[src/rtl/multicycle_main_fsm_if.sv]
// Control bundle between the multi-cycle main FSM (master) and the shared datapath (slave).
interface multicycle_main_fsm_if #(
  parameter int STATE_W = 4
);
  logic [6:0]         op;
  logic               mem_ready;
  logic               branch_cond;
  logic               pc_write;
  logic               adr_src;
  logic               mem_write;
  logic               ir_write;
  logic               reg_write;
  logic [1:0]         result_src;
  logic [1:0]         alu_src_a;
  logic [1:0]         alu_src_b;
  logic [1:0]         alu_op;
  logic [2:0]         imm_src;
  logic               illegal;
  logic [STATE_W-1:0] state_o;

  modport master (
    input  op, mem_ready, branch_cond,
    output pc_write, adr_src, mem_write, ir_write, reg_write, result_src,
           alu_src_a, alu_src_b, alu_op, imm_src, illegal, state_o
  );

  modport slave (
    output op, mem_ready, branch_cond,
    input  pc_write, adr_src, mem_write, ir_write, reg_write, result_src,
           alu_src_a, alu_src_b, alu_op, imm_src, illegal, state_o
  );
endinterface

[src/rtl/multicycle_main_fsm.sv]
// Main control FSM of the multi-cycle RV32I core: fetch/decode/execute/memory/writeback sequencing.
// ILLEGAL_TRAP_EN: unknown opcodes lock the FSM in TRAP with illegal=1; otherwise they run as a NOP.
module multicycle_main_fsm #(
  parameter int STATE_W = 4
) (
  input  logic                  clk,
  input  logic                  rst_n,
  multicycle_main_fsm_if.master bus
);

  localparam logic [6:0] OP_R    = 7'b0110011;
  localparam logic [6:0] OP_I    = 7'b0010011;
  localparam logic [6:0] OP_LOAD = 7'b0000011;
  localparam logic [6:0] OP_S    = 7'b0100011;
  localparam logic [6:0] OP_B    = 7'b1100011;
  localparam logic [6:0] OP_JAL  = 7'b1101111;
  localparam logic [6:0] OP_JALR = 7'b1100111;
  localparam logic [6:0] OP_LUI  = 7'b0110111;

  typedef enum logic [STATE_W-1:0] {
    FETCH, DECODE, MEMADR, MEMREAD, MEMWB, MEMWRITE, EXECR,
    EXECI, ALUWB, BRANCH, JALR_ADR, JUMP, LUI_EX, TRAP
  } state_e;

  typedef struct packed {
    logic       adr_src;
    logic       mem_write;
    logic       reg_write;
    logic [1:0] result_src;
    logic [1:0] alu_src_a;
    logic [1:0] alu_src_b;
    logic [1:0] alu_op;
    logic       branch;
    logic       pc_upd;
    logic       fetch;
  } ctrl_t;

  state_e state_q, state_d;
  ctrl_t  ctrl_q;
  logic [2:0] imm_d;
`ifdef ILLEGAL_TRAP_EN
  logic illegal_q;
`endif

  // Moore decode; registered against the next state so outputs come straight from flops.
  function automatic ctrl_t moore(state_e s);
    ctrl_t c;
    c = '0;
    case (s)
      FETCH:    begin c.alu_src_b = 2'b10; c.result_src = 2'b10; c.fetch = 1'b1; end
      DECODE:   begin c.alu_src_a = 2'b01; c.alu_src_b = 2'b01; end
      MEMADR:   begin c.alu_src_a = 2'b10; c.alu_src_b = 2'b01; end
      MEMREAD:  c.adr_src = 1'b1;
      MEMWB:    begin c.result_src = 2'b01; c.reg_write = 1'b1; end
      MEMWRITE: begin c.adr_src = 1'b1; c.mem_write = 1'b1; end
      EXECR:    begin c.alu_src_a = 2'b10; c.alu_op = 2'b10; end
      EXECI:    begin c.alu_src_a = 2'b10; c.alu_src_b = 2'b01; c.alu_op = 2'b10; end
      ALUWB:    c.reg_write = 1'b1;
      BRANCH:   begin c.alu_src_a = 2'b10; c.alu_op = 2'b01; c.branch = 1'b1; end
      JALR_ADR: begin c.alu_src_a = 2'b10; c.alu_src_b = 2'b01; end
      JUMP:     begin c.alu_src_a = 2'b01; c.alu_src_b = 2'b10; c.pc_upd = 1'b1; end
      LUI_EX:   begin c.alu_src_a = 2'b11; c.alu_src_b = 2'b01; end
      default:  c = '0;
    endcase
    return c;
  endfunction

  always_comb begin
    state_d = FETCH;
    case (state_q)
      FETCH:    state_d = bus.mem_ready ? DECODE : FETCH;
      DECODE: begin
        case (bus.op)
          OP_R:          state_d = EXECR;
          OP_I:          state_d = EXECI;
          OP_LOAD, OP_S: state_d = MEMADR;
          OP_B:          state_d = BRANCH;
          OP_JAL:        state_d = JUMP;
          OP_JALR:       state_d = JALR_ADR;
          OP_LUI:        state_d = LUI_EX;
`ifdef ILLEGAL_TRAP_EN
          default:       state_d = TRAP;
`else
          default:       state_d = FETCH;
`endif
        endcase
      end
      MEMADR:   state_d = (bus.op == OP_LOAD) ? MEMREAD : MEMWRITE;
      MEMREAD:  state_d = bus.mem_ready ? MEMWB : MEMREAD;
      MEMWB:    state_d = FETCH;
      MEMWRITE: state_d = bus.mem_ready ? FETCH : MEMWRITE;
      EXECR:    state_d = ALUWB;
      EXECI:    state_d = ALUWB;
      ALUWB:    state_d = FETCH;
      BRANCH:   state_d = FETCH;
      JALR_ADR: state_d = JUMP;
      JUMP:     state_d = ALUWB;
      LUI_EX:   state_d = ALUWB;
      TRAP:     state_d = TRAP;
      default:  state_d = FETCH;
    endcase
  end

  always_ff @(posedge clk or negedge rst_n) begin
    if (!rst_n) begin
      state_q   <= FETCH;
      ctrl_q    <= moore(FETCH);
`ifdef ILLEGAL_TRAP_EN
      illegal_q <= 1'b0;
`endif
    end else begin
      state_q   <= state_d;
      ctrl_q    <= moore(state_d);
`ifdef ILLEGAL_TRAP_EN
      illegal_q <= (state_d == TRAP);
`endif
    end
  end

  always_comb begin
    imm_d = 3'b000;
    case (bus.op)
      OP_S:    imm_d = 3'b001;
      OP_B:    imm_d = 3'b010;
      OP_LUI:  imm_d = 3'b011;
      OP_JAL:  imm_d = 3'b100;
      default: imm_d = 3'b000;
    endcase
  end

  // The reset register values already equal FETCH; rst_n only masks the combinational strobes.
  assign bus.ir_write   = rst_n & ctrl_q.fetch & bus.mem_ready;
  assign bus.pc_write   = rst_n & ((ctrl_q.fetch & bus.mem_ready) | ctrl_q.pc_upd |
                                   (ctrl_q.branch & bus.branch_cond));
  assign bus.imm_src    = rst_n ? imm_d : 3'b000;
  assign bus.adr_src    = ctrl_q.adr_src;
  assign bus.mem_write  = ctrl_q.mem_write;
  assign bus.reg_write  = ctrl_q.reg_write;
  assign bus.result_src = ctrl_q.result_src;
  assign bus.alu_src_a  = ctrl_q.alu_src_a;
  assign bus.alu_src_b  = ctrl_q.alu_src_b;
  assign bus.alu_op     = ctrl_q.alu_op;
  assign bus.state_o    = state_q;
`ifdef ILLEGAL_TRAP_EN
  assign bus.illegal    = illegal_q;
`else
  assign bus.illegal    = 1'b0;
`endif

endmodule
[src/flat_wrapper.sv]
// flat-port wrapper written by rule: the top's interface ports become plain ports
module multicycle_main_fsm_flat 
#(
  parameter int STATE_W = 4
)
  (clk, rst_n, bus_op, bus_mem_ready, bus_branch_cond, bus_pc_write, bus_adr_src, bus_mem_write, bus_ir_write, bus_reg_write, bus_result_src, bus_alu_src_a, bus_alu_src_b, bus_alu_op, bus_imm_src, bus_illegal, bus_state_o);
  multicycle_main_fsm_if #(.STATE_W(STATE_W)) bus_i ();
  input  logic clk;
  input  logic rst_n;
  input wire logic [$bits(bus_i.op)-1:0] bus_op;
  input wire logic [$bits(bus_i.mem_ready)-1:0] bus_mem_ready;
  input wire logic [$bits(bus_i.branch_cond)-1:0] bus_branch_cond;
  output wire logic [$bits(bus_i.pc_write)-1:0] bus_pc_write;
  output wire logic [$bits(bus_i.adr_src)-1:0] bus_adr_src;
  output wire logic [$bits(bus_i.mem_write)-1:0] bus_mem_write;
  output wire logic [$bits(bus_i.ir_write)-1:0] bus_ir_write;
  output wire logic [$bits(bus_i.reg_write)-1:0] bus_reg_write;
  output wire logic [$bits(bus_i.result_src)-1:0] bus_result_src;
  output wire logic [$bits(bus_i.alu_src_a)-1:0] bus_alu_src_a;
  output wire logic [$bits(bus_i.alu_src_b)-1:0] bus_alu_src_b;
  output wire logic [$bits(bus_i.alu_op)-1:0] bus_alu_op;
  output wire logic [$bits(bus_i.imm_src)-1:0] bus_imm_src;
  output wire logic [$bits(bus_i.illegal)-1:0] bus_illegal;
  output wire logic [$bits(bus_i.state_o)-1:0] bus_state_o;
  assign bus_i.op = bus_op;
  assign bus_i.mem_ready = bus_mem_ready;
  assign bus_i.branch_cond = bus_branch_cond;
  assign bus_pc_write = bus_i.pc_write;
  assign bus_adr_src = bus_i.adr_src;
  assign bus_mem_write = bus_i.mem_write;
  assign bus_ir_write = bus_i.ir_write;
  assign bus_reg_write = bus_i.reg_write;
  assign bus_result_src = bus_i.result_src;
  assign bus_alu_src_a = bus_i.alu_src_a;
  assign bus_alu_src_b = bus_i.alu_src_b;
  assign bus_alu_op = bus_i.alu_op;
  assign bus_imm_src = bus_i.imm_src;
  assign bus_illegal = bus_i.illegal;
  assign bus_state_o = bus_i.state_o;
  multicycle_main_fsm #(.STATE_W(STATE_W)) u_core (.clk(clk), .rst_n(rst_n), .bus(bus_i));
endmodule
[config.mk]
export PLATFORM = ihp-sg13g2
export DESIGN_NAME = multicycle_main_fsm_flat
export DESIGN_NICKNAME = d
export VERILOG_FILES = /design/src/rtl/multicycle_main_fsm_if.sv /design/src/rtl/multicycle_main_fsm.sv /design/src/flat_wrapper.sv
export SDC_FILE = /design/constraint.sdc
export NUM_CORES = 1
export LEC_CHECK = 0
export BUFFER_PORTS_ARGS = -buffer_cell sg13g2_buf_2
export CAP_MARGIN = 20
export CORE_MARGIN = 20
export CORE_UTILIZATION = 50
export CTS_CLUSTER_SIZE = 5
export DETAILED_ROUTE_END_ITERATION = 16
export PLACE_DENSITY_LB_ADDON = 0.05
export SLEW_MARGIN = 25
export SYNTH_ARGS = -nofsm -noshare
export SYNTH_HDL_FRONTEND = slang
export SYNTH_SLANG_ARGS = --single-unit
[constraint.sdc]
create_clock -name clk -period 1.84 [get_ports clk]
set_input_delay 0.552 -clock clk [delete_from_list [all_inputs] [get_ports clk]]
set_output_delay 0.552 -clock clk [all_outputs]
set_load 0.005 [all_outputs]
After elaboration in Yosys (flattened, before gate mapping):

Cells that the tools add are included.

* equal/unequal tests: 30
* muxes and demuxes: 18
* reduce and logical (&&, ||, !) cells: 11
* bitwise operators: 7

Operators by type and width (number)
* == test 4 bit (second input constant): 9
* case mux 4 bit (8 select lines): 1
* == test 4 x 3 -> 1 bit (second input constant): 7
* case mux 4 bit (7 select lines): 1
* == test 7 x 6 -> 1 bit (second input constant): 3
* == test 7 bit (second input constant): 3
* == test 4 x 2 -> 1 bit (second input constant): 4
* 2-to-1 mux 3 bit: 4
* case mux 2 bit (2 select lines): 3
* case mux 3 bit (4 select lines): 1
* OR reduction 2 bit: 6
* OR reduction 5 bit: 2
* == test 4 x 1 -> 1 bit (second input constant): 2
* logical NOT 4 bit: 2
* == test 7 x 2 -> 1 bit (second input constant): 1
* == test 7 x 5 -> 1 bit (second input constant): 1
* 2-to-1 mux 1 bit: 7
* case mux 2 bit (3 select lines): 1
* bitwise AND 1 bit: 5
* OR reduction 4 bit: 1
* bitwise OR 1 bit: 2

* input port bits: 11
* flip-flop bits (word level): 18
* output and inout bits: 21
* logic and storage cells: 77

Logic depth before layout (Yosys ltp):

* depth after elaboration: 7
* gate-level depth with buffers: 8
* gate-level depth less buffers: 6

Least setup slack after synthesis:

OpenSTA, ideal clock, no wires.

* kind: in2out
* from: in bus_op[0]
* to: out bus_imm_src[1]
* setup slack: 0.343 ns
* arrival: 0.945 ns
* path buffers: 1
* data required time: 1.288 ns
* stages: 4
* cell sequence: and2_1 > buf_2 > nand3_1 > nor3_1

* longest elaborated chain between the ends: 3
* elaborated cells on any way between the ends: 6
* those cells by class: 4 x eq/ne; 2 x mux

RTL lines
* start, declared: line flat_wrapper.sv:10 `input wire logic [$bits(bus_i.op)-1:0] bus_op;`
* == test 7 bit / == test 7 x 6 -> 1 bit (equally long branches): line multicycle_main_fsm.sv:122 `case (bus.op)`
* case mux 3 bit (4 select lines) *: line multicycle_main_fsm.sv:122
* 2-to-1 mux 3 bit *: line multicycle_main_fsm.sv:135 `assign bus.imm_src = rst_n ? imm_d : 3'b000;`
* end, declared: line flat_wrapper.sv:22 `output wire logic [$bits(bus_i.imm_src)-1:0] bus_imm_src;`

Mark *: on every way between the ends. The rest lies on a longest branch, timed or not.

Worst setup path in the final report:

Same ends and word-level chain as after synthesis.

==> flow_metrics.tcl <==
set metrics [dict create \
    reg2reg_depth 6 \
    critPathKind "in2out" \
    finalNonFillerCells 157 \
    post-route-period-util 0.915 \
    cts_hold_buffers 0 \
    synth-compound-area-share 0.123 \
    clockBufferDepth 2 \
    maxCapViolCount 0 \
    drt_iter0_drc 61 \
    grt_pass1_wl_mm 5.90 \
    rsz0062_at_grt "no" \
    synth_ff_type "dfrbpq_1" \
    ir_drop_uv 2090 \
    taps 0 \
    ios 32 \
    core-area_sq_mm 0.00348 \
    min_to "u_core.bus.reg_write" \
    grt_util_all_layers 0.0521 \
    synth_common_cells "16 x dfrbpq_1, 10 x buf_1, 10 x nor2b_1" \
    clkTransAtPathRegs_ps 50 \
    synthCells 127 \
    clock_sinks 16 \
    grt_max_degree 9 \
    wl_per_cell_um 23.5 \
    power_density_mw_per_mm2 335 \
    r2r-start "u_core.bus.state_o[3]" \
    rows 15 \
    tns_ps 0 \
    ant_nets 0 \
    synth-seq-cells 16 \
    cts_resized 0 \
    antenna_cells 0 \
    first_pass_iters 4 \
    area_growth_pct 10.5 \
    period_needed_ps 1680 \
    postCtsSetupBuffers 0 \
    dp_hpwl_mm 3.01 \
    route.detailed.drc 0 \
    synth_area_per_cell_sq_um 15.2 \
    gp_congestion 0.529 \
    synth.most_common_cell "dfrbpq_1" \
    hold_viol 0 \
    root_buffer "buf_2" \
    drive_above_1_share 0.274 \
    antenna_found_initial 0 \
    hp-start "u_core.bus.state_o[1]" \
    io_buffers 30 \
    synthTopCellsByArea "dfrbpq_1 41%, buf_16 4.7%, nor2b_1 4.7%, a21o_1 4.6%, o21ai_1 4.2%" \
    start_util 0.553 \
    relSlewSlack 0.913 \
    r2r_slack_ps 460 \
    finish.utilization 0.610 \
    endpoint_kind "output port" \
    seq_area_sq_um 784 \
    synth_xor_area_frac 0.00754 \
    yosys.area.top_type_share 0.407 \
    netlist-cell-type-count 32 \
    slew_viol_final 0 \
    synthMuxAreaShare 0.0292 \
    reg2reg_to "u_core.ctrl_q[0]" \
    synthesis.area_sq_mm 0.00193 \
    fmaxAchievable_mhz 594 \
    synth_simple_gate_area_frac 0.315 \
    post_dp_cell_area_sq_mm 0.00208 \
    syn_nets 138 \
    grt_pass1_vias 957 \
    clock_skew_ps 4.80 \
    dieArea_sq_mm 0.0104 \
    cp_max_fo 7 \
    fin_area_sq_mm 0.00213 \
    status "complete, no violations" \
    vias 959 \
    die_h_um 102 \
    dp.cells 152 \
    cp-start-kind "input pin" \
    hp-class "reg2reg" \
    overflow 0 \
    fin_hold_ws_ps 404 \
    fill_cells 208 \
    yosys.area.top_type "dfrbpq_1" \
    worstPathRequired_ps 1290 \
    avgViaCountPerCell 6.11 \
    min_path_cells 1 \
    arrival_ps 1130 \
    routed_wirelength_mm 3.69 \
    cts_tree "built" \
    drv_fanout 0 \
    synth_comb_area_leader "simple AND/OR/NAND/NOR gates" \
    fp.dieW_um 102 \
    p_leak_nw 91.4 \
    clock_latency_ps 180 \
    tightest_slew_ps 217 \
    yosysSeqAreaShare 0.407 \
    final_nets 170 \
    multi_input_area_sq_um 914 \
    ys_warn_count 1 \
    htreeDepth 2 \
    setup_viol 0 \
    cts_inserted_buffers 5 \
]
-- cell usage in the layout, fill, tap and decap left out, drive strengths merged, types with 6 or more instances in the layout --
| cell type | n |
|---|---|
| a21o | 7 |
| buf | 44 |
| dfrbpq | 16 |
| inv | 7 |
| nand2 | 7 |
| nand2b | 6 |
| nand3 | 7 |
| nand4 | 6 |
| nor2 | 9 |
| nor2b | 11 |
| o21ai | 9 |
-- through the flow --
step                      worst slack, ps  total power, W
final                                 156        0.000711
after global routing                  109        0.000741
after CTS                             165        0.000716
after detailed placement              162        0.000593
after global placement                165        0.000593
after floorplan                       343        0.000559
-- layer usage --
layer	wire [um]	up-vias	track usage	share of wire
Metal4	82	0	0.000463	0.022
Metal5	0	-	0	0
Metal1	-	500	-	-
Metal2	1780	441	0.124	0.48
Metal3	1820	18	0.0885	0.49
-- cells by family after synthesis --
family                    Yosys count
buffers and inverters              21
DFF                                16
and+or+nand+nor                    63
xor gates and xnor gates            1
muxes                               3
AOI/OAI and AO/OA                  22
other                               1
-- registers in the layout (all words and copies together), names as in the netlist --
signal,flops
u_core.bus.state_o,4
u_core.ctrl_q,3
u_core.bus.mem_write,1
u_core.bus.alu_src_a,2
u_core.bus.alu_src_b,2
u_core.bus.reg_write,1
u_core.bus.alu_op,1
u_core.bus.adr_src,1
u_core.bus.result_src,1
-- critical path, cell delays in order --
cell and delay, ps:
buf_2 50, and2_1 160, nand3_1 160, nor3_1 110, buf_2 100
-- cell type report --
class | instances | area share
tie cells | 1 | 0.00341
clock buffers | 5 | 0.0213
repair buffers | 39 | 0.159
flip-flops and latches | 16 | 0.369
multi-input cells | 89 | 0.430
inverters | 7 | 0.0179
-- where the power goes --
part	internal, W	switching (W)	total (W)
clock network	0.0000536	0.0000708	0.000124
registers	0.000488	0.00000376	0.000492
logic	0.0000446	0.0000501	0.0000948
-- worst max-delay path by stage --
stage	slack (ps)	cells past startpoint	startpoint	to
after global routing	110	5	bus_op[0]	bus_imm_src[1]
after detailed placement	160	7	bus_op[3]	u_core.bus.alu_src_a[1]
after floorplan	340	4	bus_op[0]	bus_imm_src[1]
final	160	5	bus_op[0]	bus_imm_src[1]
after global placement	160	5	bus_op[0]	bus_imm_src[1]
after CTS	170	5	bus_op[0]	bus_imm_src[1]
No activity file was read; power rests on OpenSTA's default activity.
